**config.mk**
```make
export PLATFORM = ihp-sg13g2
export DESIGN_NAME = pwm_timer_channels
export DESIGN_NICKNAME = d
export VERILOG_FILES = /design/src/rtl/pwm_timer_pkg.sv /design/src/rtl/pwm_channel_cmp.sv /design/src/rtl/pwm_timer_channels.sv
export SDC_FILE = /design/constraint.sdc
export NUM_CORES = 1
export LEC_CHECK = 0
export BUFFER_PORTS_ARGS = -buffer_cell sg13g2_buf_2
export CAP_MARGIN = 20
export CORE_ASPECT_RATIO = 1.2
export CORE_MARGIN = 22
export CORE_UTILIZATION = 55
export CTS_CLUSTER_SIZE = 7
export DETAILED_ROUTE_END_ITERATION = 16
export PLACE_DENSITY = 0.77
export SLEW_MARGIN = 20
export SYNTH_ARGS = -nofsm -noshare
export SYNTH_HDL_FRONTEND = slang
export SYNTH_SLANG_ARGS = --single-unit
```
**constraint.sdc**
```tcl
create_clock -name ref_clk -period 5.1 [get_ports ref_clk]
set_input_delay 0.51 -clock ref_clk [delete_from_list [all_inputs] [get_ports ref_clk]]
set_output_delay 0.51 -clock ref_clk [all_outputs]
set_load 0.03 [all_outputs]
```
**src/rtl/pwm_timer_pkg.sv**
```systemverilog
// Shared state type and default sizing for the multi-channel PWM timer.
package pwm_timer_pkg;

    typedef enum logic [1:0] {
        IDLE = 2'd0,
        LOAD = 2'd1,
        RUN  = 2'd2
    } pwm_state_t;

    localparam int PWM_NUM_CH = 32'd4;
    localparam int PWM_CNT_W  = 32'd16;

endpackage

```
**src/rtl/pwm_channel_cmp.sv**
```systemverilog
// One PWM channel: double-buffered duty, compare against the shared counter,
// enable/polarity shaping and the registered output.
module pwm_channel_cmp
    import pwm_timer_pkg::*;
#(
    parameter int CNT_W = PWM_CNT_W
) (
    input  logic             ref_clk,
    input  logic             rst,
    input  logic             duty_wr,
    input  logic [CNT_W-1:0] duty_data,
    input  logic             reload,
    input  logic             running,
    input  logic [CNT_W-1:0] cnt,
    input  logic             ch_en,
    input  logic             polarity,
    output logic             pwm_out
);

    logic [CNT_W-1:0] duty_shadow_r;
    logic [CNT_W-1:0] duty_act_r;
    logic             raw_s;
    logic             pwm_out_r;

    // Shadow register takes host writes at any time.
    always_ff @(posedge ref_clk or posedge rst) begin
        if (rst) begin
            duty_shadow_r <= {CNT_W{1'b0}};
        end else if (duty_wr) begin
            duty_shadow_r <= duty_data;
        end
    end

    // Active duty changes only on reload, so a period never sees a half-applied value.
    always_ff @(posedge ref_clk or posedge rst) begin
        if (rst) begin
            duty_act_r <= {CNT_W{1'b0}};
        end else if (reload) begin
            duty_act_r <= duty_shadow_r;
        end
    end

    // Active level while the counter is below the duty; duty above period saturates to 100%.
    always_comb begin
        raw_s = 1'b0;
        if (running && ch_en && (cnt < duty_act_r)) begin
            raw_s = 1'b1;
        end else begin
            raw_s = 1'b0;
        end
    end

    // Output register applies polarity so the pin is glitch-free.
    always_ff @(posedge ref_clk or posedge rst) begin
        if (rst) begin
            pwm_out_r <= 1'b0;
        end else begin
            pwm_out_r <= raw_s ^ polarity;
        end
    end

    assign pwm_out = pwm_out_r;

endmodule

```
**src/rtl/pwm_timer_channels.sv**
```systemverilog
// Multi-channel PWM timer: turns the divider output into a count tick, runs the
// shared period counter and fans the compare out to NUM_CH channels.
module pwm_timer_channels
    import pwm_timer_pkg::*;
#(
    parameter int NUM_CH = PWM_NUM_CH,
    parameter int CNT_W  = PWM_CNT_W
) (
    input  logic              ref_clk,
    input  logic              rst,
    input  logic              clk_En,
    input  logic              Div_Clk,
    input  logic              timer_En,
    input  logic              period_wr,
    input  logic [CNT_W-1:0]  period_data,
    input  logic [NUM_CH-1:0] duty_wr,
    input  logic [CNT_W-1:0]  duty_data,
    input  logic [NUM_CH-1:0] ch_En,
    input  logic [NUM_CH-1:0] polarity,
    output logic [NUM_CH-1:0] pwm_out,
    output logic              period_done,
    output logic [CNT_W-1:0]  cnt_value
);

    pwm_state_t       state_r;
    pwm_state_t       state_nx_s;
    logic             div_q_r;
    logic             tick_s;
    logic             load_s;
    logic             running_s;
    logic             wrap_s;
    logic             reload_s;
    logic [CNT_W-1:0] cnt_r;
    logic [CNT_W-1:0] period_sh_r;
    logic [CNT_W-1:0] period_act_r;
    logic             period_done_r;

    // Delayed divider output for rising-edge detection.
    always_ff @(posedge ref_clk or posedge rst) begin
        if (rst) begin
            div_q_r <= 1'b0;
        end else begin
            div_q_r <= Div_Clk;
        end
    end

    // With the divider bypassed every ref_clk cycle counts.
    always_comb begin
        tick_s = 1'b0;
        if (clk_En) begin
            tick_s = Div_Clk & ~div_q_r;
        end else begin
            tick_s = 1'b1;
        end
    end

    // FSM state register.
    always_ff @(posedge ref_clk or posedge rst) begin
        if (rst) begin
            state_r <= IDLE;
        end else begin
            state_r <= state_nx_s;
        end
    end

    // Next-state logic; dropping timer_En always returns to IDLE.
    always_comb begin
        state_nx_s = state_r;
        load_s     = 1'b0;
        case (state_r)
            IDLE: begin
                if (timer_En) begin
                    state_nx_s = LOAD;
                end else begin
                    state_nx_s = IDLE;
                end
            end
            LOAD: begin
                if (timer_En) begin
                    state_nx_s = RUN;
                    load_s     = 1'b1;
                end else begin
                    state_nx_s = IDLE;
                end
            end
            RUN: begin
                if (timer_En) begin
                    state_nx_s = RUN;
                end else begin
                    state_nx_s = IDLE;
                end
            end
            default: begin
                state_nx_s = IDLE;
            end
        endcase
    end

    assign running_s = (state_r == RUN);
    assign wrap_s    = running_s & timer_En & tick_s & (cnt_r == period_act_r);
    assign reload_s  = load_s | wrap_s;

    // Shared period counter; holds between ticks and is cleared outside RUN.
    always_ff @(posedge ref_clk or posedge rst) begin
        if (rst) begin
            cnt_r <= {CNT_W{1'b0}};
        end else if (!(running_s && timer_En)) begin
            cnt_r <= {CNT_W{1'b0}};
        end else if (wrap_s) begin
            cnt_r <= {CNT_W{1'b0}};
        end else if (tick_s) begin
            cnt_r <= cnt_r + CNT_W'(1'b1);
        end
    end

    // Period shadow accepts writes at any time.
    always_ff @(posedge ref_clk or posedge rst) begin
        if (rst) begin
            period_sh_r <= {CNT_W{1'b0}};
        end else if (period_wr) begin
            period_sh_r <= period_data;
        end
    end

    // Active period reloads together with the duties.
    always_ff @(posedge ref_clk or posedge rst) begin
        if (rst) begin
            period_act_r <= {CNT_W{1'b0}};
        end else if (reload_s) begin
            period_act_r <= period_sh_r;
        end
    end

    // Wrap pulse lines up with the counter returning to zero.
    always_ff @(posedge ref_clk or posedge rst) begin
        if (rst) begin
            period_done_r <= 1'b0;
        end else begin
            period_done_r <= wrap_s;
        end
    end

    assign period_done = period_done_r;
    assign cnt_value   = cnt_r;

    for (genvar g = 0; g < NUM_CH; g++) begin : g_ch
        pwm_channel_cmp #(
            .CNT_W (CNT_W)
        ) u_cmp (
            .ref_clk   (ref_clk),
            .rst       (rst),
            .duty_wr   (duty_wr[g]),
            .duty_data (duty_data),
            .reload    (reload_s),
            .running   (running_s),
            .cnt       (cnt_r),
            .ch_en     (ch_En[g]),
            .polarity  (polarity[g]),
            .pwm_out   (pwm_out[g])
        );
    end

endmodule
```
Word level (Yosys, flattened, before mapping)
Cells that the tools add are included.
- RAM bits: 0
- latch bits: 0
- ROM bits: 0
- word-level logic and storage cells: 61
- memories kept: 0
- bits in registers: 184
- reduce and logical (&&, ||, !) cells: 11
- multiplexer cells: 13
- shifts and indexed selects: 0
- order comparisons: 4
- equal/unequal tests: 4
- div/mod/pow operators: 0
- bitwise gates (word level): 10
- add/subtract/negate cells: 1
- multiply operators: 0
- operators by type and width (kind ; count):
    16-bit < comparator ; 4
    16-bit two-way mux ; 3
    16-bit by 1-bit adder with 16-bit output (second input constant) ; 1
    16-bit equality test ; 1
    1-bit logical AND ; 9
    1-bit two-way mux ; 8
    1-bit AND ; 4
    2-bit case mux with 2 select lines ; 1
    1-bit XOR ; 4
    3-bit != test (second input constant) ; 1
    2-bit by 1-bit equality test with 1-bit output (second input constant) ; 1
    2-bit equality test (second input constant) ; 1
    2-bit logical NOT ; 1
    2-bit two-way mux ; 1
    2-bit OR reduction ; 1
    1-bit NOT ; 1
    1-bit OR ; 1

Logic depth before layout (Yosys ltp)
Gate-level depths: netlist of run 1.
- word-level depth: 7
- gate-level depth with buffers: 11
- gate-level depth less buffers: 9

Cells and area by module
Synthesis of run 1 repeated with hierarchy kept, for this count alone.
- cells, all modules: 761
- area, all modules: 15877.5 um^2
- modules (own cells, without submodules) (module ; area an instance (um^2) ; cells an instance ; seq. area each (um^2) ; instances):
    pwm_channel_cmp ; 2873.9 ; 140 ; 1616.6 ; 4
    pwm_timer_channels ; 4381.8 ; 201 ; 2547.4 ; 1

Least setup slack after synthesis of run 1
Ideal clock, no wire load.
- kind: input-to-reg
- start point: input Div_Clk
- end point: register cnt_r[15], in the netlist cnt_value[15]
- slack: 3369 ps
- arrival time: 1611 ps
- stages on the path: 10
- buffers on the path: 1
- required time: 4980 ps
- setup time: 120 ps
- path through: nand2b_1 -> and2_1 -> a21oi_2 -> and4_2 -> and3_2 -> and2_2 -> buf_8 -> nand4_1 -> xor2_1 -> nor2_2
- longest elaborated chain between the ends: 6
- elaborated cells between the ends (all ways): 7
- ends and longest elaborated chain (element ; line ; text):
    start: declaration ; pwm_timer_channels.sv:12 ; input logic Div_Clk,
    1-bit AND * ; pwm_timer_channels.sv:51 ; tick_s = Div_Clk & ~div_q_r;
    1-bit two-way mux * ; pwm_timer_channels.sv:50 ; if (clk_En) begin
    1-bit AND (2 in series) ; pwm_timer_channels.sv:100 ; assign wrap_s = running_s & timer_En & tick_s & (cnt_r == period_act_r);
    16-bit two-way mux ; pwm_timer_channels.sv:109 ; end else if (wrap_s) begin
    16-bit two-way mux ; pwm_timer_channels.sv:107 ; end else if (!(running_s && timer_En)) begin
    end signal: assignment ; pwm_timer_channels.sv:106 ; cnt_r <= {CNT_W{1'b0}};
    end signal: assignment ; pwm_timer_channels.sv:108 ; cnt_r <= {CNT_W{1'b0}};
    end signal: assignment ; pwm_timer_channels.sv:110 ; cnt_r <= {CNT_W{1'b0}};
    end: declaration ; pwm_timer_channels.sv:33 ; logic [CNT_W-1:0] cnt_r;
Mark *: on every way between the ends. The rest lies on a longest branch, timed or not.
A chain may end at the register's enable or synchronous reset.

Worst setup path in the final report of run 1
- start point: register state_r[1]
- end point: register g_ch[2].u_cmp.duty_act_r[15]
- longest elaborated chain between the ends: 5
- elaborated cells between the ends (all ways): 7
- ends and longest elaborated chain (element ; line ; text):
    start: declaration ; pwm_timer_channels.sv:25 ; pwm_state_t state_r;
    start signal: assignment ; pwm_timer_channels.sv:62 ; state_r <= state_nx_s;
    2-bit equality test ; pwm_timer_channels.sv:99 ; assign running_s = (state_r == RUN);
    1-bit AND (3 in series) ; pwm_timer_channels.sv:100 ;
    1-bit OR * ; pwm_timer_channels.sv:101 ; assign reload_s = load_s | wrap_s;
    end signal: assignment ; pwm_channel_cmp.sv:37 ; duty_act_r <= {CNT_W{1'b0}};
    end signal: assignment ; pwm_channel_cmp.sv:39 ; duty_act_r <= duty_shadow_r;
    end: declaration ; pwm_channel_cmp.sv:21 ; logic [CNT_W-1:0] duty_act_r;
Marked as above.

==> flow_metrics.tcl, run 1 <==
set metrics [dict create \
    port-buffer-count 70 \
    hpwl_um 20800 \
    synth_nets 765 \
    r2r-start "state_r[1]" \
    start_kind "flop" \
    synth_cell_types 36 \
    setup.worst_path.end "g_ch[2].u_cmp.duty_act_r[15]" \
    fin_crit_sh_pct 44.3 \
    clkTransAtPathRegs_ns 0.03 \
    clock-skew-final_ns 0.00637 \
    num_io_pins 71 \
    yosysWarningCount 1 \
    finalHoldViolations 0 \
    postCtsHoldBufs 0 \
    critPathLaunch "state_r[1]" \
    first_pass_iters 4 \
    max-slew-margin-rel_pct 86.3 \
    power_density_nw_per_um2 259 \
    place_congestion 0.527 \
    report.final.slew_viol_count 0 \
    clockRootBuffer "buf_8" \
    clk_latency_ns 0.37 \
    cts_setup_buffers 0 \
    min_period_ns 2.26 \
    grt_max_degree 17 \
    max_freq_mhz 442 \
    status "complete, but fails checks" \
    ir_drop_v 0.00357 \
    crit_fanout 8 \
    synth_cells 715 \
    path_cells "nor2b_2, nand2_1, nor4_1, nand4_1, nand2_1, buf_1, buf_1, buf_1, buf_1, mux2_1" \
    crit_type "flop to flop" \
    rows 48 \
    netlist.top_cell.by_area "dfrbpq_1" \
    htreeDepth 5 \
    drv_fanout 1 \
    grt_pass1_vias 5972 \
    grt_antenna_before_repair 0 \
    violations "fanout limit" \
    worstRegToRegCells 10 \
    core_area_um2 27700 \
    tightest_slew_ns 0.343 \
    hold_ws_ns 0.240 \
    grt_usage_pct 8.19 \
    grt-ovfl-total 0 \
    rsz0062_at_grt "false" \
    cts_buffer_depth 3 \
    antenna_cells 0 \
    die-area_um2 44900 \
    nets 913 \
    syn-cell-area_um2 15500 \
    drive_gt1_share_pct 14.5 \
    crit_arrival_ns 2.50 \
    cp_common_cell "buf_1" \
    wl_per_cell_um 31.2 \
    drc 0 \
    die_y_um 228 \
    rrSetupSlack_ns 2.84 \
    setup_tns_ns 0 \
    endpoint_kind "flop" \
    cp.required_ns 5.34 \
    vias 5754 \
    synth_flop_cell "dfrbpq_1" \
    cts_tree "built" \
    ys_top_cells_by_area "dfrbpq_1 58%, mux2_1 18%, xnor2_1 2.5%, o21ai_1 2.4%, nor2b_1 1.9%" \
    cts_resized 0 \
    cellLeakagePower_uw 0.771 \
    max_cap_violations 0 \
    drt_wl_total_um 27100 \
    dr.first_iter.drc_count 318 \
    grt_pass1_wl_um 42300 \
    yosysSeqAreaShare_pct 58.2 \
    r2r-end "g_ch[2].u_cmp.duty_act_r[15]" \
    worst_path_max_delay_cell "nor2b_2" \
    postLayoutCoreUtil_pct 63.9 \
    drtAntennaViolNets 0 \
    cts_sinks 184 \
    setup_viol 0 \
    slowest_delay_ns 0.23 \
    vias_per_cell 6.62 \
    hp-class "primary input to flop" \
    synth_top_area_share_pct 58.2 \
    start_util_pct 55.9 \
    postSynthAreaPerCell_um2 21.6 \
    synth-seq-cells 184 \
    numCtsBuffers 49 \
    nWellTaps 0 \
    dieWidth_um 197 \
    area_growth_pct 14.3 \
]
==> synthesized netlist by cell type (all sizes together), types with 2 or more instances <==
cell,instances
and4,3
xor2,11
a221oi,8
and2,8
a21o,6
buf,42
mux2,150
nand4,11
and3,2
nand3,12
a22oi,7
nor2b,33
nor2,32
nand2b,30
a21oi,19
nand3b,5
inv,25
xnor2,27
dfrbpq,184
nor4,9
nor3,14
or2,3
or3,2
o21ai,41
nand2,30
==> how the worst min path moves through the flow <==
stage                                                from  depth (start not counted)                      endpoint
after floorplan            g_ch[0].u_cmp.duty_shadow_r[6]                          2   g_ch[0].u_cmp.duty_act_r[6]
after global placement    g_ch[1].u_cmp.duty_shadow_r[12]                          2  g_ch[1].u_cmp.duty_act_r[12]
after detailed placement  g_ch[1].u_cmp.duty_shadow_r[12]                          2  g_ch[1].u_cmp.duty_act_r[12]
after CTS                                         Div_Clk                          1                       div_q_r
after global routing                              Div_Clk                          1                       div_q_r
final                                             Div_Clk                          1                       div_q_r
==> sequential cells by signal, indices dropped and copies added, names as in the netlist <==
register,cells
period_act_r,16
g_ch.u_cmp.duty_act_r,64
state_r,2
period_done,1
cnt_value,16
period_sh_r,16
div_q_r,1
g_ch.u_cmp.pwm_out,4
g_ch.u_cmp.duty_shadow_r,64
==> cell type report <==
class / count / area [um^2]
timing repair buffer: 139 / 1140
clock buffer: 49 / 1500
inverter: 25 / 136
clock inverter: 8 / 43.5
sequential: 184 / 9010
multi-input combinational: 464 / 5850
fill: 1233 / 10000
==> kinds of logic after synthesis <==
logic type                after synthesis  synth area share [%]
and+or+nand+nor                       195                  11.4
AOI/OAI and AO/OA                      81                  5.28
xor gates and xnor gates               38                  3.56
DFF                                   184                  58.2
buffers and inverters                  67                  3.96
muxes                                 150                  17.6
==> per-layer routing <==
layer | GRT usage, % | wire (um) | share of wire (%) | up-vias
Metal1 | - | - | - | 2933
Metal2 | 20.5 | 14000 | 52 | 2672
Metal3 | 12.9 | 12200 | 45 | 149
Metal4 | 0.340 | 897 | 3.3 | 0
Metal5 | 0 | 0 | 0 | -
==> report_power, final <==
| part | switching, uW | internal [uW] |
|---|---|---|
| sequential | 190 | 2440 |
| combinational | 241 | 337 |
| clock | 445 | 934 |
==> per-stage QoR <==
step           std cells  area, um^2  power (uW)  worst slack, ns
2_1_floorplan        715       15500        3040             1.26
3_3_place_gp         812       16100        3170             2.89
3_5_place_dp         812       16100        3210             2.78
4_1_cts              869       17700        4590             2.87
5_1_grt              869       17700        4740             2.64
6_report             869       17700        4590             2.84
==> layout by cell type, fill, tap and decap left out, drive strengths merged <==
| cell type | netlist | final |
|---|---|---|
| buf | 42 | 188 |
| dfrbpq | 184 | 184 |
| mux2 | 150 | 150 |
| o21ai | 41 | 41 |
| inv | 25 | 33 |
| nor2b | 33 | 33 |
| nor2 | 32 | 32 |
| nand2 | 30 | 30 |
| nand2b | 30 | 30 |
| xnor2 | 27 | 27 |
| a21oi | 19 | 19 |
| nor3 | 14 | 14 |
| nand3 | 12 | 12 |
| nand4 | 11 | 11 |
| xor2 | 11 | 11 |
| nor4 | 9 | 9 |
| a221oi | 8 | 8 |
| and2 | 8 | 8 |
| a22oi | 7 | 7 |
| a21o | 6 | 6 |
| nand3b | 5 | 5 |
| or2 | 3 | 3 |
| and4 | 3 | 3 |
| or3 | 2 | 2 |
| and3 | 2 | 2 |
| or4 | 1 | 1 |
==> critical path, delay by kind of cell, from the launching register on <==
family | cells | cell delay (ns)
and+or+nand+nor | 5 | 0.86
DFF | 1 | 0.22
muxes | 1 | 0.20
buffers and inverters | 4 | 0.86
(Power assumes the default switching activity.)
==> run 2, diff against run 1 <==
Settings changed: ABC_AREA set to 1, CORE_UTILIZATION 55 to 53.
Clock period 5.1 ns to 1.8 ns, I/O delays scaled along.
==> run 2 against run 1 <==
Effect of this change: the run still ends with fanout limit unresolved; count of clock-buffer cells in the layout stayed put; sequential power grew to 2.6 times the previous value; cell count is 22% higher; fmax is 34% higher; global-route usage is 0.20 points lower; utilization is 0.36 points lower; critical path type unchanged; critical endpoint is now g_ch[0].u_cmp.duty_act_r[12].
==> flow_metrics.tcl, run 2 <==
set metrics [dict create \
    status "complete, but fails checks" \
    violations "fanout limit" \
    hpwl_um 20800 \
    r2r-end "g_ch[0].u_cmp.duty_act_r[12]" \
    cts_setup_buffers 0 \
    yosysSeqAreaShare_pct 57.9 \
    worstRegToRegCells 9 \
    ys_top_cells_by_area "dfrbpq_1 58%, mux2_1 9.6%, nand2_1 7.3%, o21ai_1 4.8%, inv_1 3.4%" \
    setup_viol 0 \
    drv_fanout 1 \
    die_y_um 232 \
    dieWidth_um 200 \
    top_regs "g_ch.u_cmp.duty_act_r: 64 flops, g_ch.u_cmp.duty_shadow_r: 64 flops" \
    cts_sinks 184 \
    grt_antenna_before_repair 0 \
    place_congestion 0.495 \
    yosysWarningCount 1 \
    endpoint_kind "flop" \
    max-slew-margin-rel_pct 87.6 \
    num_io_pins 71 \
    power_density_nw_per_um2 661 \
    totalPowerFinal_uw 12100 \
    start_util_pct 53.9 \
    rsz0062_at_grt "false" \
    r2r-start "cnt_value[0]" \
    drt_wl_total_um 27400 \
    synth_nets 908 \
    ir_drop_v 0.00872 \
    report.final.slew_viol_count 0 \
    synth_top_area_share_pct 57.9 \
    setup_slack_ns 0.113 \
    grt_pass1_wl_um 42300 \
    htreeDepth 5 \
    clock-skew-final_ns 0.0108 \
    wl_metal3_um 11500 \
    cp.required_ns 2.05 \
    critPathBufInv 3 \
    start_kind "flop" \
    final_cell_mix "183 x dfrbpq_1, 157 x nand2_1, 105 x inv_1, 85 x buf_2" \
    worst_path_max_delay_cell "dfrbpq_1" \
    area_growth_pct 17.9 \
    wirelength_metal2_um 14600 \
    netlist_top_cells_count "184 x dfrbpq_1, 157 x nand2_1, 98 x inv_1, 82 x mux2_1, 82 x o21ai_1" \
    internal_power_uw 9870 \
    synth_mux_area_share_pct 9.56 \
    core_area_um2 28900 \
    worstHoldEndpoint "g_ch[3].u_cmp.duty_shadow_r[6]" \
    finalHoldViolations 0 \
    postSynthAreaPerCell_um2 18.1 \
    dr_wl_metal4_um 1230 \
    path_cells "xor2_1, nor3_1, nand3_1, o21ai_1, buf_4, buf_2, buf_1, nand2_1, o21ai_1" \
    netlist.top_cell.by_area "dfrbpq_1" \
    crit_type "flop to flop" \
    grt_max_degree 17 \
    vias 6243 \
    cp.depth 9 \
    min_period_ns 1.69 \
    vias_per_cell 5.90 \
    dp_slack_ns 0.155 \
    hp-class "primary input to flop" \
    critPathLaunch "cnt_value[0]" \
    drive_gt1_share_pct 14.7 \
    rows 49 \
    clkTransAtPathRegs_ns 0.03 \
    tightest_slew_ns 0.310 \
    crit_fanout 8 \
    crit_arrival_ns 1.94 \
    nets 1102 \
    p_seq_share_pct 56.8 \
    cts_tree "built" \
    cp_top_family "buffers and inverters" \
    synth_xor_area_share_pct 1.12 \
    layout_commonest_cell "dfrbpq_1" \
    p_sw_uw 2260 \
    first_pass_iters 4 \
    clockRootBuffer "buf_8" \
    synth_cell_types 34 \
    switching_share_pct 18.6 \
    wl_per_cell_um 25.9 \
    power.share.clock_pct 32.3 \
    synth_flop_cell "dfrbpq_1" \
    port-buffer-count 70 \
    setup_tns_ns 0 \
    grt_pass1_vias 6368 \
    synth_cells 858 \
    synth-compound-area-share_pct 8.18 \
    power_frac_comb_pct 10.9 \
    yosysMostFrequentCell "dfrbpq_1" \
    cts_buffer_depth 3 \
    synth-seq-cells 184 \
    dr.first_iter.drc_count 224 \
    rrSetupSlack_ns 0.11 \
    cellLeakagePower_uw 0.798 \
    antenna_cells 0 \
    syn-cell-area_um2 15600 \
    die-area_um2 46400 \
    slowest_delay_ns 0.37 \
    drc 0 \
    max_freq_mhz 593 \
    synthSimpleGateAreaFrac_pct 15.2 \
    grt-ovfl-total 0 \
    numCtsBuffers 49 \
    clk_latency_ns 0.38 \
    nWellTaps 0 \
    drtAntennaViolNets 0 \
    synth_comb_area_leader "simple AND/OR/NAND/NOR gates" \
    cp_common_cell "o21ai_1" \
    fin_crit_sh_pct 93.7 \
    max_cap_violations 0 \
    grt_usage_pct 7.99 \
    min_path_cells 2 \
    hold_start "duty_data[6]" \
]
## run 2: final cells by class
class                   instances  area [um^2]
fillers                      1373        10500
repair buffers                191         1850
flip-flops and latches        184         9020
clock buffers                  49         1500
clock inverters                 8         43.5
multi-input cells             522         5300
inverters                     104          642
## run 2: stage by stage
stage	cell area (um^2)	utilization, %	cells	hold WS, ns
after floorplan	15600	-	858	0.212
after global placement	16300	56.3	969	0.255
after detailed placement	16300	56.3	969	0.259
after CTS	18300	63.2	1053	0.00133
after global routing	18300	63.5	1058	-0.00330
final	18300	63.5	1058	0.0251
## run 2: repair_timing
item / 4_1_cts / 5_1_grt
endpoints found under the hold margin: 28 / 7
gates resized for setup: 0 / 1
setup endpoints to repair: 0 / 5
hold buffers: 27 / 5
## run 2: worst max path at each step
| stage | slack, ns | end |
|---|---|---|
| after global placement | 0.20 | g_ch[3].u_cmp.duty_act_r[12] |
| after detailed placement | 0.15 | g_ch[0].u_cmp.duty_act_r[12] |
| final | 0.11 | g_ch[0].u_cmp.duty_act_r[12] |
| after CTS | 0.15 | g_ch[0].u_cmp.duty_act_r[13] |
| after global routing | 0.01 | g_ch[0].u_cmp.duty_act_r[12] |
| after floorplan | 0.32 | cnt_value[15] |
## run 2: cells by family (layout without fill, tap and decap cells)
logic type | count (synthesis) | count (layout)
buffers and inverters | 152 | 352
DFF | 184 | 184
xor gates and xnor gates | 12 | 12
and+or+nand+nor | 295 | 295
muxes | 82 | 82
AOI/OAI and AO/OA | 133 | 133
## run 2: worst reg2reg max path, stage delays in order (launching register included)
cell	delay [ns]
dfrbpq_1	0.37
xor2_1	0.15
nor3_1	0.14
nand3_1	0.14
o21ai_1	0.17
buf_4	0.17
buf_2	0.13
buf_1	0.16
nand2_1	0.09
o21ai_1	0.04
## run 2: routing by layer
metal	share of wire, %	vias to the layer above	global-route usage, %
Metal5	0	-	0
Metal4	4.5	0	0.718
Metal3	42	144	12.2
Metal2	53	2738	19.9
Metal1	-	3361	-
## run 2: power by group through the flow
stage                     Combinational, uW  Sequential, uW  Clock, uW
after detailed placement               1260            6930          0
after CTS                              1310            6890       3940
after global routing                   1480            6950       4110
after floorplan                         996            6840          0
final                                  1320            6890       3920
after global placement                 1240            6920          0
==> run 3, diff against run 2 <==
Settings changed: PLACE_DENSITY 0.77 to unset, PLACE_DENSITY_LB_ADDON set to 0.3.
==> run 3 against run 2 <==
Effect of this change: the flow still finishes with violations (fanout limit); wire length is 1.7% higher; final area is 0.43% higher; clock power hardly changed; sequential power hardly changed; via count is 0.27% higher; critical path depth is 1 higher; power is 0.11% higher; sequential cell count stayed put.
==> flow_metrics.tcl, run 3 (synthesized netlist as in run 2, its figures left out) <==
set metrics [dict create \
    ir_drop_v 0.0274 \
    totalPowerFinal_uw 12100 \
    grt_pass1_vias 6380 \
    crit_fanout 7 \
    die_y_um 232 \
    grt_max_degree 17 \
    worstRegToRegCells 10 \
    final_cell_mix "183 x dfrbpq_1, 157 x nand2_1, 104 x inv_1, 85 x buf_2" \
    die-area_um2 46400 \
    vias 6260 \
    worst_path_max_delay_cell "dfrbpq_1" \
    seqCellArea_um2 9020 \
    antenna_cells 0 \
    drv_fanout 1 \
    power.share.clock_pct 32.2 \
    start_util_pct 53.9 \
    multiInputGateArea_um2 5300 \
    wl_per_cell_um 26.2 \
    cp.required_ns 2.04 \
    drt_wl_total_um 27800 \
    clock-skew-final_ns 0.00593 \
    htreeDepth 5 \
    design_area_um2 18400 \
    core_area_um2 28900 \
    internal_power_uw 9880 \
    endpoint_kind "flop" \
    setup_viol 0 \
    switching_share_pct 18.6 \
    cts_sinks 184 \
    vias_per_cell 5.88 \
    critPathLaunch "cnt_value[15]" \
    crit_type "flop to flop" \
    crit_arrival_ns 1.86 \
    path_cells "xnor2_1, nand2_1, nor3_1, nand3_1, o21ai_1, buf_2, buf_2, buf_1, nand2_1, o21ai_1" \
    top_regs "g_ch.u_cmp.duty_act_r: 64 flops, g_ch.u_cmp.duty_shadow_r: 64 flops" \
    grt_pass1_wl_um 43300 \
    max_cap_violations 0 \
    max_freq_mhz 617 \
    drtAntennaViolNets 0 \
    nWellTaps 0 \
    critPathBufInv 3 \
    finalHoldViolations 0 \
    cellLeakagePower_uw 0.797 \
    nets 1108 \
    fin_crit_sh_pct 90.1 \
    cp.depth 10 \
    port-buffer-count 70 \
    violations "fanout limit" \
    clockRootBuffer "buf_8" \
    cts_buffer_depth 3 \
    dpl_cell_area_um2 16300 \
    max-slew-margin-rel_pct 86.7 \
    rsz0062_at_grt "false" \
    nFillCells 1353 \
    rows 49 \
    place_congestion 0.493 \
    clk_latency_ns 0.37 \
    cts_tree "built" \
    drc 0 \
    p_sw_uw 2260 \
    drive_gt1_share_pct 14.7 \
    grt-ovfl-total 0 \
    first_pass_iters 5 \
    dr.first_iter.drc_count 291 \
    dieWidth_um 200 \
    numCtsBuffers 49 \
    hp-class "primary input to flop" \
    setup.worst_path.end "g_ch[0].u_cmp.duty_act_r[8]" \
    power_frac_comb_pct 11.0 \
    status "complete, but fails checks" \
    grt_usage_pct 8.18 \
    slowest_delay_ns 0.24 \
    setup_tns_ns 0 \
    r2r-end "g_ch[0].u_cmp.duty_act_r[8]" \
    min_period_ns 1.62 \
    cp_top_family "simple AND/OR/NAND/NOR gates" \
    clkTransAtPathRegs_ns 0.03 \
    area_growth_pct 18.4 \
    num_io_pins 71 \
    rrSetupSlack_ns 0.18 \
    report.final.slew_viol_count 0 \
    start_kind "flop" \
    layout_commonest_cell "dfrbpq_1" \
    tightest_slew_ns 0.334 \
    power_density_nw_per_um2 659 \
    grt_antenna_before_repair 0 \
    r2r-start "cnt_value[15]" \
    hpwl_um 21400 \
    p_seq_share_pct 56.8 \
]
-- run 3: area by class of cell --
cell class                      instances  area share [%]
Clock buffer                           49            8.16
Clock inverter                          8           0.236
Inverter                              104            3.50
Sequential cell                       184            48.9
Multi-Input combinational cell        522            28.8
Timing Repair Buffer                  197            10.4
-- run 3: layer usage --
| layer | global-route usage, % | wire length, um | vias up |
|---|---|---|---|
| Metal5 | 0 | 0 | - |
| Metal4 | 0.132 | 903 | 0 |
| Metal3 | 12.5 | 11600 | 150 |
| Metal2 | 21.0 | 15300 | 2745 |
| Metal1 | - | - | 3365 |
-- run 3: timing repair --
item,in CTS,in global routing
hold endpoints to repair,46,9
setup buffers,0,0
resized for setup,0,6
endpoints found under the setup margin,0,39
hold buffers,32,4
-- run 3: power by group through the flow --
stage                     Clock, uW  Combinational, uW  Sequential [uW]
final                          3910               1340             6900
after global routing           4130               1500             6960
after CTS                      3930               1330             6900
after detailed placement          0               1270             6940
after global placement            0               1240             6930
after floorplan                   0                996             6840
-- run 3: worst min-delay path by stage --
| stage | to | slack, ns | startpoint | depth (start not counted) |
|---|---|---|---|---|
| floorplan | div_q_r | 0.21 | Div_Clk | 0 |
| global placement | state_r[0] | 0.25 | state_r[0] | 1 |
| detailed placement | state_r[0] | 0.27 | state_r[0] | 1 |
| CTS | g_ch[2].u_cmp.duty_shadow_r[7] | 0.0002 | duty_data[7] | 2 |
| global route | g_ch[3].u_cmp.duty_shadow_r[11] | 0.007 | duty_data[11] | 2 |
| finish | period_sh_r[9] | 0.01 | period_wr | 3 |
-- run 3: metrics by stage --
stage,util (%),cells,setup WS (ns),hold WS (ns)
CTS,63.5,1060,0.140,0.000208
global placement,56.3,971,0.206,0.254
floorplan,-,858,0.316,0.212
global route,63.8,1064,0.0124,0.00684
finish,63.8,1064,0.179,0.0113
detailed placement,56.3,971,0.152,0.266
-- run 3: worst register-to-register path, stage by stage, from the launching register on --
cell      delay (ns)
dfrbpq_1        0.24
xnor2_1         0.12
nand2_1         0.06
nor3_1          0.16
nand3_1         0.17
o21ai_1         0.15
buf_2           0.13
buf_2           0.13
buf_1           0.16
nand2_1         0.10
o21ai_1         0.06
